### src/rtl/ahb_read_slave_param.sv
`default_nettype none
// ============================================================================
// Module   : ahb_read_slave_param
// Purpose  : Parametrised AHB-Lite read-only register slave with OKAY and
//            two-cycle ERROR responses. Optional wait states: AHB_RD_WAIT_EN.
// Revision : 1.0 - initial release
// ============================================================================
module ahb_read_slave_param #(
    parameter int DATA_W   = 32,
    parameter int NUM_REGS = 8,
    parameter int ADDR_W   = 12,
    parameter int WAIT_W   = 4
) (
    input  logic                       hclk,
    input  logic                       hreset,
    input  logic                       hsel,
    input  logic [ADDR_W-1:0]          haddr,
    input  logic [1:0]                 htrans,
    input  logic                       hwrite,
    input  logic [2:0]                 hsize,
    input  logic                       hready,
    input  logic [NUM_REGS*DATA_W-1:0] rd_regs,
`ifdef AHB_RD_WAIT_EN
    input  logic [WAIT_W-1:0]          wait_cycles,
`endif
    output logic [DATA_W-1:0]          hrdata,
    output logic                       hreadyout,
    output logic                       hresp,
    output logic                       rd_strobe,
    output logic [((NUM_REGS > 1) ? $clog2(NUM_REGS) : 1)-1:0] rd_index
);

    localparam int          RI_W = (NUM_REGS > 1) ? $clog2(NUM_REGS) : 1;
    localparam int          LSB  = $clog2(DATA_W / 8);
    localparam int          IDX_W = ADDR_W - LSB;
    localparam logic [2:0]  LSB3 = 3'(LSB);

    if (WAIT_W < 1 || NUM_REGS < 1 || IDX_W < RI_W) begin : g_param_check
        $error("ahb_read_slave_param: illegal parameter combination");
    end

`ifdef AHB_RD_WAIT_EN
    typedef enum logic [2:0] {
        IDLE = 3'd0, WAIT = 3'd1, DATA = 3'd2, ERR1 = 3'd3, ERR2 = 3'd4
    } state_t;
`else
    typedef enum logic [2:0] {
        IDLE = 3'd0, DATA = 3'd2, ERR1 = 3'd3, ERR2 = 3'd4
    } state_t;
`endif

    state_t              r_state;
    state_t              w_state_nx;
    logic [DATA_W-1:0]   regs_a [NUM_REGS];
    logic [IDX_W-1:0]    w_idx;
    logic [RI_W-1:0]     w_ri;
    logic                w_accept;
    logic                w_err;
    logic                w_zero_wait;
    logic                unused_htrans0;

    assign unused_htrans0 = htrans[0];

    for (genvar gi = 0; gi < NUM_REGS; gi++) begin : g_unpack
        assign regs_a[gi] = rd_regs[gi*DATA_W +: DATA_W];
    end

    // Decode is done on the address phase and only its outcome is kept.
    assign w_idx    = haddr[ADDR_W-1:LSB];
    assign w_accept = hsel & hready & htrans[1];
    assign w_err    = hwrite
                    | (32'(w_idx) >= 32'(NUM_REGS))
                    | (hsize > LSB3)
                    | ((haddr & ~({ADDR_W{1'b1}} << hsize)) != '0);

`ifdef AHB_RD_WAIT_EN
    logic [WAIT_W-1:0]   r_cnt;
    logic [RI_W-1:0]     r_idx;

    assign w_zero_wait = (wait_cycles == '0);
    assign w_ri        = (r_state == WAIT) ? r_idx : w_idx[RI_W-1:0];

    always_ff @(posedge hclk) begin
        if (hreset) begin
            r_cnt <= '0;
            r_idx <= '0;
        end else if (hreadyout && w_accept) begin
            r_cnt <= wait_cycles;
            r_idx <= w_idx[RI_W-1:0];
        end else if (r_state == WAIT) begin
            r_cnt <= r_cnt - WAIT_W'(1);
        end
    end
`else
    assign w_zero_wait = 1'b1;
    assign w_ri        = w_idx[RI_W-1:0];
`endif

    always_comb begin
        w_state_nx = r_state;
        hreadyout  = 1'b1;
        hresp      = 1'b0;
        case (r_state)
            IDLE: w_state_nx = IDLE;
`ifdef AHB_RD_WAIT_EN
            WAIT: begin
                hreadyout = 1'b0;
                if (r_cnt == WAIT_W'(1)) w_state_nx = DATA;
            end
`endif
            DATA: w_state_nx = IDLE;
            ERR1: begin
                hreadyout  = 1'b0;
                hresp      = 1'b1;
                w_state_nx = ERR2;
            end
            ERR2: begin
                hresp      = 1'b1;
                w_state_nx = IDLE;
            end
            default: w_state_nx = IDLE;
        endcase
        // A new address phase is only sampled while the slave is ready.
        if (hreadyout && w_accept) begin
            if (w_err)            w_state_nx = ERR1;
            else if (w_zero_wait) w_state_nx = DATA;
`ifdef AHB_RD_WAIT_EN
            else                  w_state_nx = WAIT;
`endif
        end
    end

    always_ff @(posedge hclk) begin
        if (hreset) begin
            r_state   <= IDLE;
            hrdata    <= '0;
            rd_strobe <= 1'b0;
            rd_index  <= '0;
        end else begin
            r_state   <= w_state_nx;
            rd_strobe <= (w_state_nx == DATA);
            if (w_state_nx == DATA) begin
                hrdata   <= regs_a[w_ri];
                rd_index <= w_ri;
            end
        end
    end

endmodule
`default_nettype wire

### config.mk
export PLATFORM = ihp-sg13g2
export DESIGN_NAME = ahb_read_slave_param
export DESIGN_NICKNAME = d
export VERILOG_FILES = /design/src/rtl/ahb_read_slave_param.sv
export SDC_FILE = /design/constraint.sdc
export NUM_CORES = 1
export LEC_CHECK = 0
export ABC_AREA = 1
export BUFFER_PORTS_ARGS = -buffer_cell sg13g2_buf_1
export CAP_MARGIN = 40
export CORE_MARGIN = 20
export CORE_UTILIZATION = 35
export CTS_CLUSTER_SIZE = 8
export DETAILED_ROUTE_END_ITERATION = 7
export PLACE_DENSITY_LB_ADDON = 0.3
export SYNTH_ARGS = -nofsm -noshare
export SYNTH_HDL_FRONTEND = slang
export SYNTH_SLANG_ARGS = --single-unit
### constraint.sdc
create_clock -name hclk -period 0.9 [get_ports hclk]
set_input_delay 0.045 -clock hclk [delete_from_list [all_inputs] [get_ports hclk]]
set_output_delay 0.045 -clock hclk [all_outputs]
set_load 0.02 [all_outputs]
==> results of run 1 <==
## critical path: cells and delay by family, from the launching register on
family                 cells  cell delay, ns
buffers and inverters      5            0.35
flip-flops                 1            0.18
AND/OR/NAND/NOR            5            0.30
## final cells by class
| class | instances | area (um2) | share of cell area (%) |
|---|---|---|---|
| Sequential cell | 39 | 1910 | 15.4 |
| Inverter | 40 | 230 | 1.86 |
| Clock inverter | 1 | 5.44 | 0.0439 |
| Tie cell | 39 | 283 | 2.28 |
| Clock buffer | 9 | 212 | 1.71 |
| Timing Repair Buffer | 456 | 4460 | 36.0 |
| Multi-Input combinational cell | 642 | 5310 | 42.8 |
## routing by layer
layer | GRT usage [%] | part of all wire (%)
Metal5 | 0 | 0
Metal4 | 0 | 2.0
Metal3 | 17.3 | 47
Metal2 | 24.7 | 51
## worst max path at each step
| stage | from | end | slack [ns] | cells past startpoint |
|---|---|---|---|---|
| 2_1_floorplan | r_state[0] | hrdata[4] | -0.001 | 10 |
| 3_3_place_gp | haddr[8] | hrdata[26] | -0.1 | 10 |
| 3_5_place_dp | haddr[4] | hrdata[25] | -0.27 | 10 |
| 4_1_cts | r_state[1] | hrdata[16] | -0.04 | 10 |
| 5_1_grt | r_state[1] | hrdata[14] | -0.14 | 10 |
| 6_report | r_state[1] | rd_index[1] | -0.06 | 10 |
## kinds of logic (layout without fill, tap and decap cells)
family,Yosys count,count (layout),synth area share [%]
and+or+nand+nor,640,640,64.6
buffers and inverters,101,506,11.3
DFF,39,39,23.8
AOI/OAI and AO/OA,2,2,0.226
other,1,39,0.0903
## Yosys cell counts
master / number
nor3_2: 1
nand2_2: 20
buf_4: 5
nor2b_1: 1
a21oi_1: 1
inv_2: 1
nor3_1: 1
dfrbpq_1: 39
tiehi: 1
nor2_1: 55
nor2_2: 24
nand3_1: 196
inv_1: 39
buf_1: 16
nand2b_1: 1
o21ai_1: 1
nand4_1: 3
buf_8: 2
nor2b_2: 1
nand2_1: 337
buf_2: 35
buf_16: 3
## state kept, by name, indices dropped and copies added, names as in the netlist
register,cells
hrdata,32
r_state,3
rd_index,3
rd_strobe,1
## what timing repair did
| action | 4_1_cts | 5_1_grt |
|---|---|---|
| setup buffers | 5 | 3 |
| gates resized for setup | 35 | 22 |
| pin swaps | 4 | 6 |
| cloned | 0 | 0 |
| setup endpoints to repair | 35 | 38 |
## power breakdown
group | internal, uW | switching [uW]
sequential | 2350 | 0.596
combinational | 636 | 611
clock | 737 | 483
## per-stage QoR
stage	worst slack, ns	hold WS [ns]	TNS [ns]
floorplan	-0.00120	0.101	-0.00360
global placement	-0.0985	0.238	-2.81
detailed placement	-0.274	0.228	-5.54
CTS	-0.0411	0.0367	-0.906
global route	-0.140	0.0502	-3.93
finish	-0.0555	0.0542	-0.798
==> summary.txt, run 1 <==
Power
  • P per Cell Area: 388 nW/um2
  • Max rail drop VDD: 0.0143 V
  • LEAKAGE: around 0.67 uW
  • Overall power: 4820 uW

STA
  • RSZ-0062 raised after global routing: true
  • Crit path time final: between 0.9 and 1 ns
  • Max Slew Vio Count: 0
  • Final hold violation count: 0
  • Final Skew: around 0.0037 ns
  • Setup ws final: -0.0555 ns
  • Worst slew margin: 93.5%
  • Max-fanout violation count: 0
  • Period utilization: 106%
  • Slew @ Worst Pin: around 0.16 ns
  • F_max: 1050 MHz
  • Final setup vio count: 34

Synthesis
  • Synthesis Warnings: 1
  • Synth area leader: nand2_1
  • Sequential share of the synthesized area: 23.8%
  • Yosys top cell area share: approximately 30%
  • Syn_area_per_cell: 10.3 um2
  • Syn Inst Count: 783
  • Post-synthesis register bit count: 39
  • Unique masters post-synth: 22
  • Top cells by area, synth: nand2_1, dfrbpq_1, nand3_1, nor2_1, buf_2
  • Synthesized cell area: 8040 um2

CTS
  • H-tree depth: 3
  • CTS clock-pin slew for the worst setup and hold paths: 0.03 ns
  • Clock Path Buffers: 2
  • Hold-fix buffers, CTS: 0
  • Root Buffer: buf_8
  • Clk Latency, worst-skew pair: 0.17 ns
  • TritonCTS clock tree: done
  • Clock sinks: 39
  • Total CTS buffers: 9

Floorplanning
  • Core ar.: 22300 um2
  • Starting density of the core: around 36%
  • Row cnt: 39
  • I/O pin cnt: 316
  • Die height: 192 um
  • Die span in x: 192 um
  • Die ar.: between 30000 and 40000 um2
  • Tap Cells: 0

Run status
  • Status: finished, violations left
  • Failing checks: setup timing

Routing
  • Vias: 6032
  • DRT iter0 DRCs: 274
  • Final wirelength: 28400 um
  • Via density: 4.92
  • Metal2 Wirelength: 14500 um
  • Pre-antenna DRT Iters: 4
  • Drc violations: 0
  • WL Metal4: 576 um
  • Final ANT Viol Nets: 0
  • Metal3 Wirelength: 13400 um
  • Wire per inst: 23.2 um

Finish
  • Most frequent cells in the layout: buf_1, nand2_1, nand3_1
  • Antenna diode count: 0
  • Final core utilization: 55.7%
  • Final cell count without fillers: 1226
  • Commonest non-fill, non-tap cell in the layout: buf_1
  • Design area: between 10000 and 15000 um2
  • Share of cells above drive strength 1: 14.8%
  • Fill count: roughly 1400
  • Final #Nets: 1505
  • Layout area overhead: 54.4%

Placed design
  • Port bufs: 314
  • DP HPWL: 25000 um
  • Routability Congestion: 0.625
  • Post-placement cell count: 1210
  • Area post-placement: 11800 um2

Setup path
  • Worst r2r dst: rd_index[1]
  • Required @ worst endpoint: 0.96 ns
  • CP startpoint kind: register
  • RR Startpoint: r_state[1]
  • CP dominant cell by count: nor2_1
  • CP max FO: 7
  • CP Class: reg2reg
  • Setup crit end kind: register
  • Cells along the critical path: inv_2, nor3_2, nor2_2, nand3_1, buf_4, buf_16, buf_2, inv_4, nor2_1, nor2_1
  • Crit-path slowest cell: dfrbpq_1
  • R2R Setup Slk: -0.06 ns
  • Critical Path Max Stage Delay: 0.18 ns
  • Reg2reg path depth: 10
  • Crit path DAT: just over 1 ns

Worst hold path
  • Hold_sp: hreset
  • Hold Path Depth: 2
  • Worst-case hold path end point: rd_strobe
  • Worst min-delay path class: in2reg

GRT
  • First-pass GRT wire length: 42900 um
  • Largest net degree at the start of global routing: 9
  • GRT Residual Overflow: 0
  • Total Routing Usage GR: 10.3%
  • Vias in the first global route: 6361
  • Initial antenna violation count: 0

Job
  • Max-Cap Viols: 0
Note: power is estimated with default switching activity, not from simulation.
==> inputs of run 2 (changes only) <==
--- a/config.mk
+++ b/config.mk
@@ -13,6 +13,9 @@
 export CTS_CLUSTER_SIZE = 8
 export DETAILED_ROUTE_END_ITERATION = 7
 export PLACE_DENSITY_LB_ADDON = 0.3
+export REMOVE_ABC_BUFFERS = 1
+export SETUP_SLACK_MARGIN = 0.05
 export SYNTH_ARGS = -nofsm -noshare
 export SYNTH_HDL_FRONTEND = slang
 export SYNTH_SLANG_ARGS = --single-unit
+export TNS_END_PERCENT = 20
==> run 2 against run 1 <==
Against the previous run: core utilization decreased by 0.46 points; non-clock buffer count decreased by 2; the run still ends with setup timing unresolved; register-to-register slack about the same; sequential share of layout area increased by 0.14 points; sequential cell count unchanged.
==> summary.txt, run 2 (same netlist as run 1, synthesis figures left out) <==
Run status
  • Status: finished, violations left
  • Failing checks: setup timing

Finish
  • Max reg flops: 32 (unchanged)
  • Biggest regs: hrdata x32, r_state x3, rd_index x3
  • Commonest non-fill, non-tap cell in the layout: buf_1
  • Layout area overhead: 53.2%
  • Final #Nets: 1503 (-0.13%)
  • Share of cells above drive strength 1: 14.5% (-0.38 points)
  • Antenna diode count: 0 (unchanged)
  • Reg with most FFs: hrdata
  • Most frequent cells in the layout: buf_1, nand2_1, nand3_1
  • Final core utilization: 55.2% (-0.46 points)

Floorplanning
  • Die height: 192 um (unchanged)
  • Starting density of the core: 36.1% (unchanged)
  • Row cnt: 39 (unchanged)
  • Core ar.: 22300 um2 (unchanged)
  • Die span in x: 192 um (unchanged)
  • I/O pin cnt: 316 (unchanged)
  • Tap Cells: 0 (unchanged)
  • Die ar.: 36700 um2 (unchanged)

STA
  • Final setup vio count: 34 (unchanged)
  • Slew @ Worst Pin: 0.215 ns (+0.0524 ns)
  • Final hold violation count: 0 (unchanged)
  • Worst slew margin: 91.4% (-2.1 points)
  • Crit path time final: 0.956 ns (+0.000342 ns)
  • RSZ-0062 raised after global routing: true
  • Max-fanout violation count: 0 (unchanged)
  • Period utilization: 106% (about the same)
  • F_max: 1050 MHz (about the same)
  • Max Slew Vio Count: 0 (unchanged)
  • Hold_ws: 0.109 ns (+0.0547 ns)
  • Final Skew: 0.00154 ns (-0.00216 ns)
  • Setup ws final: -0.0559 ns (-0.000342 ns)

Worst hold path
  • Worst min-delay path class: in2reg
  • Worst-case hold path end point: rd_strobe
  • Hold Path Depth: 3 (+1)
  • Hold_sp: hreset

Power
  • LEAKAGE: 0.679 uW (+1.1%)
  • P per Cell Area: 386 nW/um2 (-0.68%)
  • Max rail drop VDD: 0.00640 V (-55%)

Routing
  • Drc violations: 0 (unchanged)
  • Via density: 4.86 (-1.3%)
  • DRT iter0 DRCs: 257 (-6.2%)
  • Pre-antenna DRT Iters: 4 (unchanged)
  • Metal3 Wirelength: 13200 um (-1.5%)
  • Vias: 5946 (-1.4%)
  • Metal2 Wirelength: 14200 um (-1.8%)
  • WL Metal4: 296 um (-49%)
  • Wire per inst: 22.6 um (-2.4%)
  • Final wirelength: 27700 um (-2.6%)
  • Final ANT Viol Nets: 0 (unchanged)

CTS
  • Hold-fix buffers, CTS: 0 (unchanged)
  • Clock sinks: 39 (unchanged)
  • Clk Latency, worst-skew pair: 0.17 ns (about the same)
  • Clock Path Buffers: 2 (unchanged)
  • TritonCTS clock tree: done
  • H-tree depth: 3 (unchanged)
  • Total CTS buffers: 9 (unchanged)
  • Root Buffer: buf_8
  • CTS clock-pin slew for the worst setup and hold paths: 0.03 ns (about the same)

GRT
  • First-pass GRT wire length: 41500 um (-3.4%)
  • Total Routing Usage GR: 9.84% (-0.47 points)
  • GRT Residual Overflow: 0 (unchanged)
  • Largest net degree at the start of global routing: 9 (unchanged)
  • Vias in the first global route: 6316 (-0.71%)
  • Initial antenna violation count: 0 (unchanged)

Setup path
  • Critical Path Max Stage Delay: 0.17 ns (about the same)
  • Crit-path slowest cell: dfrbpq_1
  • R2R Setup Slk: -0.06 ns (about the same)
  • Reg2reg path depth: 9 (-1)
  • Crit path DAT: 1.01 ns (about the same)
  • CP max FO: 7 (unchanged)
  • CP Class: reg2reg
  • Crit-path leading delay family: simple AND/OR/NAND/NOR gates
  • Required @ worst endpoint: 0.95 ns (about the same)
  • Cells along the critical path: inv_2, nor3_2, nor2_2, nand3_1, buf_4, buf_16, buf_16, nor2_1, nor2_2
  • RR Startpoint: r_state[1]
  • Setup crit end kind: register
  • Worst Path Buf+Inv: 4 (-1)
  • Worst r2r dst: hrdata[8]
  • CP startpoint kind: register

Placed design
  • Routability Congestion: 0.638 (+2.0%)
  • Port bufs: 314 (unchanged)
  • DP HPWL: 24100 um (-4.0%)

Job
  • Max-Cap Viols: 0 (unchanged)
-- run 2: cell count changes in the layout (fill, tap and decap cells not counted), sizes merged --
cell  change
buf       -2
-- run 2: worst register-to-register path: stages (launching register included) --
cell and delay, ns:
dfrbpq_1 0.17, inv_2 0.03, nor3_2 0.04, nor2_2 0.05, nand3_1 0.10, buf_4 0.12, buf_16 0.09, buf_16 0.08
nor2_1 0.10, nor2_2 0.05
-- run 2: timing repair --
action,CTS,global route
pin swaps,5,10
setup buffers,6,2
endpoints found under the hold margin,0,0
resized for setup,31,34
setup endpoints to repair,37,39
-- run 2: how the worst max path moves through the flow --
stage                     slack, ns     endpoint       start  cells past startpoint
final                         -0.06    hrdata[8]  r_state[1]                      9
after floorplan               -1.47  rd_index[0]  r_state[1]                      7
after global placement        -0.07   hrdata[18]    haddr[4]                     10
after CTS                     -0.04   hrdata[20]  r_state[0]                     10
after detailed placement      -0.17   hrdata[20]    haddr[4]                     11
after global routing          -0.13   hrdata[15]  r_state[1]                     10
-- run 2: power breakdown --
part           total [uW]  internal (uW)  switching (uW)
combinational        1180            586             596
clock                1220            737             478
sequential           2350           2350           0.638
-- run 2: through the flow --
step	setup TNS (ns)	cell area (um2)	setup WS, ns	cells	total power (uW)
detailed placement	-2.21	11500	-0.171	1206	3530
global placement	-1.35	11500	-0.0660	1204	3520
floorplan	-49.99	7620	-1.47	760	2830
finish	-0.997	12300	-0.0559	1224	4750
CTS	-0.850	12100	-0.0406	1222	4790
global route	-3.67	12300	-0.128	1224	5000
-- run 2: per-layer routing --
layer	vias to the layer above	track usage, %	share of wire, %
Metal1	3353	-	-
Metal2	2521	23.4	51
Metal4	0	0	1.1
Metal3	72	16.6	48
Metal5	-	0	0
-- run 2: layout make-up --
| type | instances | area (um2) |
|---|---|---|
| inverter | 40 | 225 |
| fill | 1426 | 9980 |
| clock inverter | 1 | 5.44 |
| multi-input combinational | 642 | 5340 |
| tie | 39 | 283 |
| sequential | 39 | 1910 |
| clock buffer | 9 | 212 |
| timing repair buffer | 454 | 4330 |
==> inputs of run 3 (changes only) <==
--- a/config.mk
+++ b/config.mk
@@ -15,6 +15,7 @@
 export PLACE_DENSITY_LB_ADDON = 0.3
 export REMOVE_ABC_BUFFERS = 1
 export SETUP_SLACK_MARGIN = 0.05
+export SKIP_LAST_GASP = 1
 export SYNTH_ARGS = -nofsm -noshare
 export SYNTH_HDL_FRONTEND = slang
 export SYNTH_SLANG_ARGS = --single-unit
==> constraint.sdc (replaced) <==
create_clock -name hclk -period 1 [get_ports hclk]
set_input_delay 0.05 -clock hclk [delete_from_list [all_inputs] [get_ports hclk]]
set_output_delay 0.05 -clock hclk [all_outputs]
set_load 0.02 [all_outputs]
==> run 3 against run 2 <==
Against the previous run: the flow now finishes without violations; largest power group unchanged; largest cell class unchanged; clock skew about the same; clock power down 11%; wire length down 2.6%.
==> summary.txt, run 3 (same netlist as run 1, synthesis figures left out) <==
Finish
  • Final cell count without fillers: 1214 (-0.82%)
  • Commonest non-fill, non-tap cell in the layout: buf_1
  • Max reg flops: 32 (unchanged)
  • Reg with most FFs: hrdata
  • Biggest regs: hrdata x32, r_state x3, rd_index x3
  • Design area: 12000 um2 (-2.4%)
  • Final core utilization: 53.9% (-1.3 points)
  • Most frequent cells in the layout: buf_1, nand2_1, nand3_1
  • Share of cells above drive strength 1: 12.7% (-1.8 points)
  • Antenna diode count: 0 (unchanged)
  • Layout area overhead: 49.6%
  • Final #Nets: 1493 (-0.67%)

STA
  • Final setup vio count: 0 (-100%)
  • Final Skew: 0.00150 ns (-0.0000370 ns)
  • Max Slew Vio Count: 0 (unchanged)
  • Max-fanout violation count: 0 (unchanged)
  • F_max: 1080 MHz (+3.5%)
  • Slew @ Worst Pin: 0.192 ns (-0.0227 ns)
  • Crit path time final: 0.924 ns (-0.0320 ns)
  • Worst slew margin: 92.3% (+0.91 points)
  • Final TNS setup: 0 ns (+0.997 ns)
  • Final hold violation count: 0 (unchanged)
  • RSZ-0062 raised after global routing: true
  • Period utilization: 92.4% (-14 points)
  • Setup ws final: 0.0762 ns (+0.132 ns)

Power
  • Clock share of power: 25.5% (about the same)
  • Flop pwr share: 50.0% (+0.5 points)
  • Sw Pwr: 939 uW (-13%)
  • Total internal power: 3290 uW (-10%)
  • LEAKAGE: 0.705 uW (+3.9%)
  • Net Sw Frac: 22.2% (-0.42 points)
  • P per Cell Area: 352 nW/um2 (-8.8%)
  • Comb pwr share: 24.5% (-0.4 points)
  • Max rail drop VDD: 0.0323 V (+410%)

Floorplanning
  • Starting density of the core: 36.1% (unchanged)
  • Core ar.: 22300 um2 (unchanged)
  • Tap Cells: 0 (unchanged)
  • Row cnt: 39 (unchanged)
  • Die span in x: 192 um (unchanged)
  • I/O pin cnt: 316 (unchanged)
  • Die ar.: 36700 um2 (unchanged)
  • Die height: 192 um (unchanged)

Placed design
  • Worst slack, placed: 0.00193 ns (+0.173 ns)
  • Area post-placement: 11400 um2 (-1.5%)
  • Routability Congestion: 0.628 (-1.5%)
  • DP HPWL: 23500 um (-2.3%)
  • Post-placement cell count: 1195 (-0.91%)
  • Port bufs: 314 (unchanged)

Setup path
  • R2R Setup Slk: 0.08 ns (+0.13 ns)
  • Worst r2r dst: hrdata[31]
  • Crit-path slowest cell: dfrbpq_1
  • Critical Path Max Stage Delay: 0.18 ns (about the same)
  • RR Startpoint: r_state[1]
  • Setup crit end kind: register
  • CP Class: reg2reg
  • CP max FO: 8 (+1)
  • CP startpoint kind: register
  • Reg2reg path depth: 10 (+1)
  • Required @ worst endpoint: 1.05 ns (+0.10 ns)
  • Crit path DAT: 0.98 ns (-0.03 ns)
  • Cells along the critical path: inv_2, nor3_2, nor2_2, nand3_1, buf_4, buf_16, buf_16, nand2_2, nand2_2, nor2_1

Worst hold path
  • Worst-case hold path end point: rd_strobe
  • Worst min-delay path class: in2reg
  • Hold_sp: hreset
  • Hold Path Depth: 2 (-1)

Routing
  • Metal2 Wirelength: 13500 um (-5.1%)
  • Pre-antenna DRT Iters: 4 (unchanged)
  • DRT iter0 DRCs: 204 (-21%)
  • Wire per inst: 22.2 um (-1.8%)
  • Drc violations: 0 (unchanged)
  • Final ANT Viol Nets: 0 (unchanged)
  • WL Metal4: 533 um (+80%)
  • Final wirelength: 27000 um (-2.6%)
  • Vias: 5947 (+0.017%)
  • Via density: 4.90 (+0.84%)
  • Metal3 Wirelength: 13000 um (-1.9%)

GRT
  • GRT Residual Overflow: 0 (unchanged)
  • Total Routing Usage GR: 9.59% (-0.25 points)
  • Vias in the first global route: 6297 (-0.30%)
  • Largest net degree at the start of global routing: 9 (unchanged)
  • First-pass GRT wire length: 40600 um (-2.2%)
  • Initial antenna violation count: 0 (unchanged)

Run status
  • Status: finished, final reports clean

CTS
  • Clock Path Buffers: 2 (unchanged)
  • Clk Latency, worst-skew pair: 0.17 ns (about the same)
  • Hold-fix buffers, CTS: 0 (unchanged)
  • Total CTS buffers: 9 (unchanged)
  • CTS clock-pin slew for the worst setup and hold paths: 0.03 ns (about the same)
  • H-tree depth: 3 (unchanged)
  • Root Buffer: buf_8
  • TritonCTS clock tree: done
  • Clock sinks: 39 (unchanged)

Job
  • Max-Cap Viols: 0 (unchanged)
## run 3: worst max path at each step
stage                from     endpoint  slack (ns)  cells past startpoint
3_5_place_dp     haddr[4]   hrdata[31]       0.002                     10
3_3_place_gp     haddr[4]   hrdata[18]        0.01                     10
2_1_floorplan  r_state[1]  rd_index[0]       -1.37                      7
4_1_cts        r_state[0]    hrdata[7]        0.03                     10
5_1_grt        r_state[1]   hrdata[20]      -0.004                      9
6_report       r_state[1]   hrdata[31]        0.08                     10
## run 3: power groups by stage
stage               clock network [uW]  logic [uW]  registers [uW]
global route                      1180        1160            2110
CTS                               1120        1030            2110
floorplan                            0         411            2130
global placement                     0        1020            2130
finish                            1080        1030            2120
detailed placement                   0        1020            2130
## run 3: repair_timing
item / in CTS / in global routing
setup endpoints to repair: 31 / 37
gates resized for setup: 18 / 29
cloned: 0 / 0
setup buffers: 12 / 1
pin swaps: 5 / 8
## run 3: routing by layer
layer / part of all wire [%] / track usage [%] / vias to the layer above
Metal5: 0 / 0 / -
Metal3: 48 / 16.7 / 90
Metal2: 50 / 22.0 / 2526
Metal1: - / - / 3331
Metal4: 2.0 / 0.221 / 0
## run 3: stage by stage
| stage | total power, uW | hold slack [ns] |
|---|---|---|
| after detailed placement | 3160 | 0.234 |
| final | 4230 | 0.0549 |
| after global placement | 3150 | 0.229 |
| after floorplan | 2550 | 0.106 |
| after global routing | 4450 | 0.0584 |
| after CTS | 4270 | 0.0484 |
## run 3: worst max-delay path: cells and delay by family (launching register included)
family,cells,cell delay (ns)
flip-flops,1,0.18
AND/OR/NAND/NOR,6,0.31
buffers and inverters,4,0.30
## run 3: cell type report
class                      instances  area, um2
clock inverter                     1       5.44
tie                               39        283
sequential                        39       1910
timing repair buffer             444       4120
multi-input combinational        642       5270
clock buffer                       9        212
inverter                          40        223
fill                            1360      10300
